### src/rtl/fetch_queue_pkg.sv
// Shared fetch-entry definitions so the hart top, the fetch queue and PD agree
// on the bubble instruction and on the {pc, ir, pr_taken, c_ins} packing order.
package fetch_queue_pkg;

  localparam logic [31:0] NOP_IR = 32'h0000_0013;  // addi x0, x0, 0

  localparam int FE_XLEN   = 64;
  localparam int FE_ILEN   = 32;
  localparam int FE_META_W = 2;  // pr_taken, c_ins

  // Packing order, MSB first.
  typedef struct packed {
    logic [FE_XLEN-1:0] pc;
    logic [FE_ILEN-1:0] ir;
    logic               pr_taken;
    logic               c_ins;
  } fetch_entry_t;

  function automatic int entry_width(input int xlen, input int ilen);
    return xlen + ilen + FE_META_W;
  endfunction

endpackage

### src/rtl/fetch_queue.sv
// Decoupling queue between IF and PD: lets imem keep fetching while PD stalls,
// and empties in one cycle on flush. The head shows a NOP bubble when empty.
module fetch_queue
  import fetch_queue_pkg::*;
#(
  parameter int DEPTH = 4,
  parameter int XLEN  = FE_XLEN,
  parameter int ILEN  = FE_ILEN,
  parameter int AFULL = DEPTH - 1
) (
  input  logic                   clk,
  input  logic                   rst,
  input  logic                   flush,
  input  logic                   in_valid,
  output logic                   in_ready,
  input  logic [XLEN-1:0]        in_pc,
  input  logic [ILEN-1:0]        in_ir,
  input  logic                   in_pr_taken,
  input  logic                   in_c_ins,
  output logic                   out_valid,
  input  logic                   out_ready,
  output logic [XLEN-1:0]        out_pc,
  output logic [ILEN-1:0]        out_ir,
  output logic                   out_pr_taken,
  output logic                   out_c_ins,
  output logic [$clog2(DEPTH):0] count,
  output logic                   almost_full
);

  localparam int AW      = $clog2(DEPTH);
  localparam int ENTRY_W = entry_width(XLEN, ILEN);

  if (DEPTH < 2 || (DEPTH & (DEPTH - 1)) != 0) begin : g_bad_depth
    $error("fetch_queue: DEPTH must be a power of two and at least 2");
  end
  if (AFULL < 1 || AFULL > DEPTH) begin : g_bad_afull
    $error("fetch_queue: AFULL must lie in 1..DEPTH");
  end

  logic [ENTRY_W-1:0] mem [DEPTH];
  logic [AW:0]        wr_ptr;
  logic [AW:0]        rd_ptr;
  logic               empty;
  logic               full;
  logic               enq;
  logic               deq;
  logic [ENTRY_W-1:0] head;

  assign empty = (wr_ptr == rd_ptr);
  assign full  = (wr_ptr[AW-1:0] == rd_ptr[AW-1:0]) && (wr_ptr[AW] != rd_ptr[AW]);

  assign in_ready  = !full;
  assign out_valid = !empty;

  assign enq = in_valid && in_ready && !flush;
  assign deq = out_valid && out_ready && !flush;

  // Array carries no reset; pointers alone define which slots are live.
  always_ff @(posedge clk) begin
    if (enq) begin
      mem[wr_ptr[AW-1:0]] <= {in_pc, in_ir, in_pr_taken, in_c_ins};
    end
  end

  always_ff @(posedge clk) begin
    if (rst || flush) begin
      wr_ptr <= '0;
      rd_ptr <= '0;
      count  <= '0;
    end else begin
      if (enq) wr_ptr <= wr_ptr + 1'b1;
      if (deq) rd_ptr <= rd_ptr + 1'b1;
      if (enq && !deq)      count <= count + 1'b1;
      else if (deq && !enq) count <= count - 1'b1;
    end
  end

  assign almost_full = (count >= (AW + 1)'(AFULL));

  assign head = mem[rd_ptr[AW-1:0]];

  always_comb begin
    out_pc       = '0;
    out_ir       = ILEN'(NOP_IR);
    out_pr_taken = 1'b0;
    out_c_ins    = 1'b0;
    if (!empty) begin
      out_pc       = head[ENTRY_W-1 -: XLEN];
      out_ir       = head[ILEN+1 -: ILEN];
      out_pr_taken = head[1];
      out_c_ins    = head[0];
    end
  end

endmodule

### config.mk
export PLATFORM = asap7
export DESIGN_NAME = fetch_queue
export DESIGN_NICKNAME = d
export VERILOG_FILES = /design/src/rtl/fetch_queue_pkg.sv /design/src/rtl/fetch_queue.sv
export SDC_FILE = /design/constraint.sdc
export NUM_CORES = 1
export LEC_CHECK = 0
export BUFFER_PORTS_ARGS = -buffer_cell BUFx2_ASAP7_75t_R
export CAP_MARGIN = 20
export CORE_ASPECT_RATIO = 1.1
export CORE_MARGIN = 2.5
export CORE_UTILIZATION = 60
export CORNER = WC
export DETAILED_ROUTE_END_ITERATION = 6
export GPL_TIMING_DRIVEN = 1
export PLACE_DENSITY = 0.82
export SLEW_MARGIN = 20
export SYNTH_ARGS = -nofsm -noshare
export SYNTH_HDL_FRONTEND = slang
export SYNTH_SLANG_ARGS = --single-unit
### constraint.sdc
# times in ps, capacitances in fF
create_clock -name clk -period 805 [get_ports clk]
set_input_delay 120.75 -clock clk [delete_from_list [all_inputs] [get_ports clk]]
set_output_delay 120.75 -clock clk [all_outputs]
set_load 5 [all_outputs]
==> results of run 1 <==
## synthesized netlist by cell type (3+ instances only)
library cell	count	area, µm²
INVx1	206	9.010
AO21x1	300	26.24
OA211x2	197	22.98
AND2x2	8	0.6998
AND4x1	4	0.4082
OR3x1	5	0.4374
BUFx12f	12	3.149
BUFx3	35	3.062
AND3x1	102	8.923
NAND2x1	299	26.16
XNOR2x2	3	0.4811
DFFHQNx1	403	117.5
BUFx2	122	8.894
OA21x2	194	19.80
NOR2x1	197	17.23
BUFx6f	4	0.5832
XOR2x2	6	0.9623
OR4x1	3	0.3062
## routing by layer
metal / up-vias / GRT usage, %
M3: 1005 / 18.41
M7: - / 0
M4: 146 / 3.278
M5: 2 / 2.395
M6: 0 / 0
M1: 7214 / -
M2: 9767 / 21.04
## how the worst max path moves through the flow
stage,from,endpoint,depth (start not counted)
after floorplan,wr_ptr[1],count[2],11
after global placement,wr_ptr[1],out_pc[27],6
after detailed placement,wr_ptr[1],out_pc[25],6
after CTS,wr_ptr[1],out_pc[25],6
after global routing,wr_ptr[1],in_ready,4
final,wr_ptr[1],in_ready,4
## flip-flops by register name, indices dropped and copies added, names as in the netlist, named ones only
register / cells
count: 3
mem: 392
rd_ptr: 3
wr_ptr: 3
## power by group
group	internal (mW)	switching [mW]
clock network	0.209	0.163
registers	0.559	0.0448
logic	0.121	0.0751
## final cells by class
class                           instances  share of cell area, %
Clock buffer                           35                  3.421
Clock inverter                          6                 0.2612
Inverter                              207                  3.150
Multi-Input combinational cell       1330                  43.58
Sequential cell                       403                  40.51
Tap cell                              162                  1.628
Timing Repair Buffer                  258                  7.445
## layout by cell type, fill, tap and decap left out, types with 2 or more instances in the layout
master	netlist	final
AND2x2	8	8
AND3x1	102	102
AND4x1	4	4
AO21x1	300	300
BUFx10	0	4
BUFx12f	12	2
BUFx16f	0	24
BUFx2	122	221
BUFx24	0	4
BUFx3	35	11
BUFx4f	0	4
BUFx5	0	8
BUFx6f	4	12
BUFx8	0	3
DFFHQNx1	403	401
DFFHQNx3	0	2
INVx1	206	205
INVx3	0	5
NAND2x1	299	299
NOR2x1	197	197
OA211x2	197	197
OA21x2	194	194
OR3x1	5	5
OR4x1	3	3
XNOR2x2	3	3
XOR2x2	6	6
## kinds of logic (layout without fill, tap and decap cells)
kind of cell | Yosys count | after routing | share of synthesized area, %
AOI/OAI and AO/OA | 694 | 694 | 25.85
xor gates and xnor gates | 9 | 9 | 0.5371
adders and majority gates | 1 | 1 | 0.07595
buffers and inverters | 380 | 506 | 9.211
DFF | 403 | 403 | 43.72
and+or+nand+nor | 626 | 626 | 20.60
## worst max-delay path: stages (launching register included)
cell      delay [ps]
DFFHQNx1         110
XOR2x2            68
OR3x2             91
BUFx5            145
BUFx2             83
==> reports/summary.txt, run 1 <==
Max Cap Violations: 0
IO buf count: 206
PostCTS Resize Cnt: 0
Die height: 27.20 µm
Synth warn: 1
Clk sink count: 403
First-pass GRT wire length: 8.534 mm
Reg clk slew, reported paths: 25 ps
Worst slew pin tran: 270.8 ps
DRT iter0 DRCs: 501
Nets: 2327
Clk Latency, worst-skew pair: 136 ps
Register area share after synthesis: 43.72%
Io pins: 207
Reg2reg start: wr_ptr[1]
Avg WL per Cell: 2.284 µm
Number of instances in the placed design: 2354
Cell Area, Synth: 268.8 µm²
Gpl congestion: 0.5467
Non-Filler Instances: 2401
Hold worst-path end: mem[0][0]
RSZ-0062 raised after global routing: no
FF+latch area: 117.6 µm²
Maximum vdd drop: 1.965 mV
M3 wire len: 2.557 mm
CTS H-Tree Depth: 1
Worst setup SP type: flop
Largest net degree at the start of global routing: 99
Starting Density: 61.18%
Critical Path AT: 654 ps
Fin crit period: 775.2 ps
Placed cell area: 277.7 µm²
Wire length on M4: 674 µm
Ys async rst share: 0%
Ys flop type: DFFHQNx1
Core Area: 439.3 µm²
Filler cell count: 2231
Final period util: 96.30%
Worst Path Required: 684 ps
CTS Root Buffer Type: BUFx8
Clock skew: 15.95 ps
Drt via density: 7.553
Overall routing resource usage: 9.258%
Final Instance Area: 290.2 µm²
Fin worst setup slack: 29.76 ps
Total Power: 1.175 mW
R2R depth: 5
Multi-input gate area: 126.5 µm²
Fmax: 1290 MHz
Count of final hold-check violations: 0
PwrDens: 4048 mW/mm²
DRT antenna net count: 0
Clk buf depth: 3
Routed M2 length: 2.034 mm
Final core utilization: 66.06%
P_leak: 3783 nW
Drt pass-1 iters: 4
Place WS: 168.0 ps
Critical path peak fanout: 82
HP Class: input port to flop
Worst Min Path Start: in_c_ins
DP HPWL: 3.556 mm
Smallest hold slack: 22.17 ps
Post-Synthesis Cells: 2113
DIE AREA: 684.8 µm²
Setup Viol. Count Final: 0
N_diodes: 0
TritonCTS clock tree: built
Post-Route WL: 5.485 mm
GRT overflow: 0
Vias in the first global route: 16640
Relative slew slack: 15.38%
Fin. max-slew vios: 0
Post-synthesis cell type count: 31
Die width: 25.18 µm
Yosys reg bits: 403
Status: complete, no violations
Buffer count from post-CTS setup fixing: 0
CP Class: flop to output port
TNS Setup: 0 ps
FF-to-FF setup slack: 188 ps
Mean post-synth cell area: 0.1272 µm²
Layout cell share with drive strength beyond 1: 31.98%
Endpoint type of the worst setup path: output port
TritonCTS Buffers: 23
DRC viols: 0
RR Endpoint: mem[1][32]
Row count: 81
Hold depth: 2
Area Growth Syn to Fin: 7.985%
Total number of vias: 18130
Post-synthesis net count: 2217
# hold bufs at CTS: 0
(Power assumes the default switching activity.)
==> inputs of run 2 (changes only) <==
--- a/config.mk
+++ b/config.mk
@@ -13,7 +13,7 @@
 export CORNER = WC
 export DETAILED_ROUTE_END_ITERATION = 6
 export GPL_TIMING_DRIVEN = 1
-export PLACE_DENSITY = 0.82
+export PLACE_DENSITY_LB_ADDON = 0.1
 export SLEW_MARGIN = 20
 export SYNTH_ARGS = -nofsm -noshare
 export SYNTH_HDL_FRONTEND = slang
==> run 2 against run 1 <==
The run now ends with slew limit unresolved. Clock skew down 1.9 ps. Combinational power is essentially flat. Worst setup slack improved by 2.2 ps. Sequential share of layout area grew 0.40 points. Critical path depth increased by 2. Count of clock-buffer cells in the layout rose by 2. Utilization is 0.64 points lower. Sequential power is essentially flat. Critical path type unchanged. Largest power group unchanged. Clock power is 8.3% lower. Fmax rose by 0.28%. Sequential cell count stayed put.
==> reports/summary.txt, run 2 (synthesized netlist as in run 1, its figures left out) <==
Most frequent cells in the layout: DFFHQNx1, AO21x1, NAND2x1, BUFx2, INVx1
RSZ-0062 raised after global routing: no
Fmax: 1294 MHz (+0.28%)
PwrDens: 3969 mW/mm² (-1.9%)
Setup Viol. Count Final: 0 (unchanged)
Row count: 81 (unchanged)
Total number of vias: 17760 (-2.1%)
Avg WL per Cell: 2.291 µm (+0.29%)
Worst setup SP type: flop
DRT iter0 DRCs: 385 (-23%)
Status: finished with violations
TritonCTS clock tree: built
Maximum vdd drop: 2.265 mV (+15%)
Critical path peak fanout: 36 (-56%)
Drt via density: 7.438 (-1.5%)
Failing checks: slew limit
Number of instances in the placed design: 2340 (-0.59%)
CTS H-Tree Depth: 1 (unchanged)
DRC viols: 0 (unchanged)
Sw Share: 24.23% (+0.17 points)
Smallest hold slack: 25.69 ps (+3.520 ps)
Core Area: 439.3 µm² (unchanged)
First-pass GRT wire length: 8.432 mm (-1.2%)
Worst slew pin tran: 381.6 ps (+110.8 ps)
Clk buf depth: 3 (unchanged)
Io pins: 207 (unchanged)
Post-Route WL: 5.469 mm (-0.29%)
CP Class: flop to output port
Filler cell count: 2397 (+7.4%)
Gpl congestion: 0.5418 (-0.90%)
PostCTS Resize Cnt: 0 (unchanged)
Starting Density: 61.18% (unchanged)
Total Power: 1.141 mW (-2.9%)
CTS Root Buffer Type: BUFx8
Clk Latency, worst-skew pair: 133 ps (-3 ps)
Clock power share: 29.9% (-1.7 points)
N_diodes: 0 (unchanged)
Fin crit period: 773.0 ps (-2.193 ps)
Max reg flops: 392 (unchanged)
Layout cell share with drive strength beyond 1: 31.55% (-0.43 points)
Non-Filler Instances: 2387 (-0.58%)
# hold bufs at CTS: 0 (unchanged)
Clk sink count: 403 (unchanged)
DIE AREA: 684.8 µm² (unchanged)
TNS Setup: 0 ps (unchanged)
Largest net degree at the start of global routing: 99 (unchanged)
Flop pwr share: 53.0% (+1.5 points)
Fin worst setup slack: 31.96 ps (+2.193 ps)
Cell internal pwr: 0.8607 mW (-3.1%)
Nets: 2313 (-0.60%)
Endpoint type of the worst setup path: output port
Clock skew: 14.05 ps (-1.895 ps)
HP Class: input port to flop
Overall routing resource usage: 9.235% (-0.023 points)
Worst Path Required: 684 ps (about the same)
Commonest non-fill, non-tap cell in the layout: DFFHQNx1
IO buf count: 206 (unchanged)
GRT overflow: 0 (unchanged)
Relative slew slack: -19.26% (-35 points)
DP HPWL: 3.397 mm (-4.5%)
Final period util: 96.03% (-0.27 points)
Buffer count from post-CTS setup fixing: 0 (unchanged)
Net switching power: 0.2764 mW (-2.2%)
Area Growth Syn to Fin: 6.933%
Place WS: 165.0 ps (-2.974 ps)
Die width: 25.18 µm (unchanged)
Die height: 27.20 µm (unchanged)
Drt pass-1 iters: 4 (unchanged)
Fin. max-slew vios: 48 (+48)
Logic pwr share: 17.2% (+0.3 points)
Vias in the first global route: 16120 (-3.1%)
P_leak: 3699 nW (-2.2%)
Count of final hold-check violations: 0 (unchanged)
Max Cap Violations: 0 (unchanged)
Critical Path AT: 652 ps (-2 ps)
DRT antenna net count: 0 (unchanged)
TritonCTS Buffers: 23 (unchanged)
Reg clk slew, reported paths: 24 ps (about the same)
[run 2: critical path: stages, from the launching register on]
cell and delay, ps:
DFFHQNx1 109, XNOR2x2 76, AND3x2 48, INVx4 67, BUFx3 110, OA21x2 60, BUFx2 45
[run 2: layer usage]
layer,vias up,track usage (%),share of wire [%],wire (µm)
M1,7187,-,-,-
M2,9596,21.77,40,2169
M3,824,17.93,46,2510
M4,148,2.832,10,565
M5,0,2.534,4.1,225
M6,0,0,0,0
M7,-,0,0,0
[run 2: final timing paths]
| path | startpoint | end | slack [ps] | cells past startpoint |
|---|---|---|---|---|
| worst min register to register | mem[3][65] | mem[3][65] | 97 | 2 |
| worst max-delay path | wr_ptr[1] | out_pc[33] | 32 | 6 |
| worst max register to register | wr_ptr[1] | mem[1][85] | 160 | 5 |
| worst min-delay path | in_ir[23] | mem[0][25] | 26 | 2 |
[run 2: stage by stage]
stage          instance area, µm²  utilization, %
6_report                    287.4           65.42
5_1_grt                     287.4           65.42
4_1_cts                     286.0           65.09
3_5_place_dp                276.4           62.92
3_3_place_gp                276.4           62.92
2_1_floorplan               268.8               -
[run 2: power by group through the flow]
stage                     sequential (mW)  combinational [mW]  clock, mW
after floorplan                     0.615               0.171          0
after global placement              0.618               0.192          0
after detailed placement            0.619               0.195          0
after CTS                           0.604               0.196      0.345
after global routing                0.607               0.207      0.357
final                               0.604               0.196      0.341
[run 2: area by class of cell]
class	count	area [µm²]	share of cell area, %
inverter	207	9.127	3.176
sequential	403	117.6	40.91
clock buffer	37	8.938	3.110
timing repair buffer	244	19.92	6.930
tap	162	4.724	1.644
multi-input combinational	1330	126.5	44.01
clock inverter	4	0.6269	0.2181
==> inputs of run 3 (changes only) <==
--- a/config.mk
+++ b/config.mk
@@ -7,13 +7,16 @@
 export LEC_CHECK = 0
 export BUFFER_PORTS_ARGS = -buffer_cell BUFx2_ASAP7_75t_R
 export CAP_MARGIN = 20
+export CELL_PAD_IN_SITES_DETAIL_PLACEMENT = 1
+export CELL_PAD_IN_SITES_GLOBAL_PLACEMENT = 1
 export CORE_ASPECT_RATIO = 1.1
 export CORE_MARGIN = 2.5
-export CORE_UTILIZATION = 60
+export CORE_UTILIZATION = 47
 export CORNER = WC
 export DETAILED_ROUTE_END_ITERATION = 6
 export GPL_TIMING_DRIVEN = 1
 export PLACE_DENSITY_LB_ADDON = 0.1
+export RECOVER_POWER = 25
 export SLEW_MARGIN = 20
 export SYNTH_ARGS = -nofsm -noshare
 export SYNTH_HDL_FRONTEND = slang
==> constraint.sdc (replaced) <==
# times in ps, capacitances in fF
create_clock -name clk -period 740 [get_ports clk]
set_input_delay 111 -clock clk [delete_from_list [all_inputs] [get_ports clk]]
set_output_delay 111 -clock clk [all_outputs]
set_load 5 [all_outputs]
==> run 3 against run 2 <==
The run still ends with slew limit unresolved. Global-route usage shrank 0.61 points. Total power grew 9.3%. Sequential cell count is the same. Critical endpoint is now out_pc[51].
==> reports/summary.txt, run 3 (synthesized netlist as in run 1, its figures left out) <==
Status: finished with violations
Failing checks: slew limit
Max reg flops: 392 (unchanged)
Post-Route WL: 6.174 mm (+13%)
GRT M3 Usage: 17.72% (-0.21 points)
Most frequent cells in the layout: DFFHQNx1, NAND2x1, AO21x1, BUFx2, INVx1
IO buf count: 206 (unchanged)
Row count: 92 (+14%)
Core Area: 564.7 µm² (+29%)
# hold bufs at CTS: 0 (unchanged)
Total number of vias: 18250 (+2.8%)
Starting Density: 47.59% (-14 points)
Overall routing resource usage: 8.623% (-0.61 points)
Global-route M4 utilization: 2.650% (-0.18 points)
Critical path peak fanout: 46 (+28%)
Clock skew: 12.76 ps (-1.289 ps)
Count of final hold-check violations: 0 (unchanged)
Routing usage on M2: 19.10% (-2.7 points)
Io pins: 207 (unchanged)
DRC viols: 0 (unchanged)
Total Power: 1.247 mW (+9.3%)
DRT iter0 DRCs: 452 (+17%)
TritonCTS clock tree: built
Worst path slowest cell: DFFHQNx1
CP Class: flop to output port
Worst setup SP type: flop
Worst Path Required: 629 ps (-55 ps)
Die width: 27.80 µm (+10%)
Final period util: 98.19%
Clk sink count: 403 (unchanged)
Final core utilization: 50.78% (-15 points)
Relative slew slack: -80.36% (-61 points)
TNS Setup: 0 ps (unchanged)
Max Cap Violations: 0 (unchanged)
CP max stage delay: 103 ps (-6 ps)
Fin. max-slew vios: 342 (+610%)
Clk Latency, worst-skew pair: 132 ps (about the same)
Drt via density: 7.580 (+1.9%)
DP HPWL: 4.013 mm (+18%)
DRT antenna net count: 0 (unchanged)
Critical Path AT: 616 ps (-37 ps)
P_leak: 3647 nW (-1.4%)
Drt pass-1 iters: 4 (unchanged)
Top Usage Layer GRT: M2
Layout cell share with drive strength beyond 1: 31.43% (-0.12 points)
Commonest non-fill, non-tap cell in the layout: DFFHQNx1
PwrDens: 4347 mW/mm² (+9.5%)
N_diodes: 0 (unchanged)
Filler cell count: 3815 (+59%)
Area Growth Syn to Fin: 6.699%
Die height: 30.08 µm (+11%)
Worst-path cell chain: XNOR2x2 -> AND3x2 -> INVx6 -> BUFx10 -> OA21x2 -> BUFx2
Largest net degree at the start of global routing: 99 (unchanged)
CTS H-Tree Depth: 1 (unchanged)
CTS Root Buffer Type: BUFx8
Gpl congestion: 0.5376 (-0.78%)
Fmax: 1376 MHz
Setup Viol. Count Final: 0 (unchanged)
RSZ-0062 raised after global routing: no
Nets: 2313 (unchanged)
Clk buf depth: 3 (unchanged)
DIE AREA: 836.2 µm² (+22%)
HP Class: input port to flop
Vias in the first global route: 17390 (+7.9%)
Fin crit period: 726.6 ps
Avg WL per Cell: 2.564 µm (+12%)
Endpoint type of the worst setup path: output port
Reg clk slew, reported paths: 25 ps (about the same)
Maximum vdd drop: 1.856 mV (-18%)
TritonCTS Buffers: 23 (unchanged)
First-pass GRT wire length: 9.432 mm (+12%)
GRT overflow: 0 (unchanged)
Worst slew pin tran: 577.1 ps (+195.5 ps)
-- run 3: power by group --
part	internal [mW]	switching (mW)
combinational	0.131	0.0834
sequential	0.608	0.0482
clock	0.200	0.173
total	0.938	0.305
-- run 3: stage by stage --
| stage | instance area [µm²] | instances | setup slack, ps | hold WS [ps] |
|---|---|---|---|---|
| after floorplan | 268.8 | 2113 | 170.8 | 94.63 |
| after global placement | 277.5 | 2365 | 168.5 | 96.36 |
| after detailed placement | 277.5 | 2365 | 157.1 | 96.74 |
| after CTS | 287.1 | 2405 | 10.91 | 8.723 |
| after global routing | 286.8 | 2408 | 1.328 | 5.992 |
| final | 286.8 | 2408 | 13.41 | 14.91 |
-- run 3: worst max-delay path: cells and delay by family, from the launching register on --
family / cells / cell delay (ps)
AO/OA/AOI/OAI: 1 / 55
flip-flops: 1 / 103
buffers and inverters: 3 / 144
XOR/XNOR: 1 / 62
AND/OR/NAND/NOR: 1 / 73
-- run 3: timing repair --
| item | in CTS | in global routing |
|---|---|---|
| gates resized for setup | 0 | 3 |
| hold endpoints to repair | 0 | 0 |
| setup endpoints to repair | 0 | 32 |
| setup buffers | 0 | 3 |
-- run 3: cell type report --
class | count | area (µm²) | share of cell area, %
clock buffers | 37 | 9.069 | 3.162
inverters | 207 | 9.156 | 3.193
repair buffers | 244 | 18.84 | 6.569
well taps | 184 | 5.365 | 1.871
flip-flops and latches | 403 | 117.6 | 41.00
clock inverters | 3 | 0.4666 | 0.1627
multi-input cells | 1330 | 126.3 | 44.04
-- run 3: per-layer routing --
metal  vias up  routed length, µm
M1        7186                  -
M6           0                  0
M7           -                  0
M3         659               2941
M2       10230               2459
M4         170                493
M5           4                280
-- run 3: worst paths after layout --
path | startpoint | endpoint | slack (ps) | cells after the start
setup / recovery | wr_ptr[0] | out_pc[51] | 13 | 6
hold / removal | in_pc[59] | mem[2][93] | 15 | 2
setup reg to reg | wr_ptr[1] | mem[1][33] | 26 | 6
hold reg to reg | mem[3][45] | mem[3][45] | 97 | 2
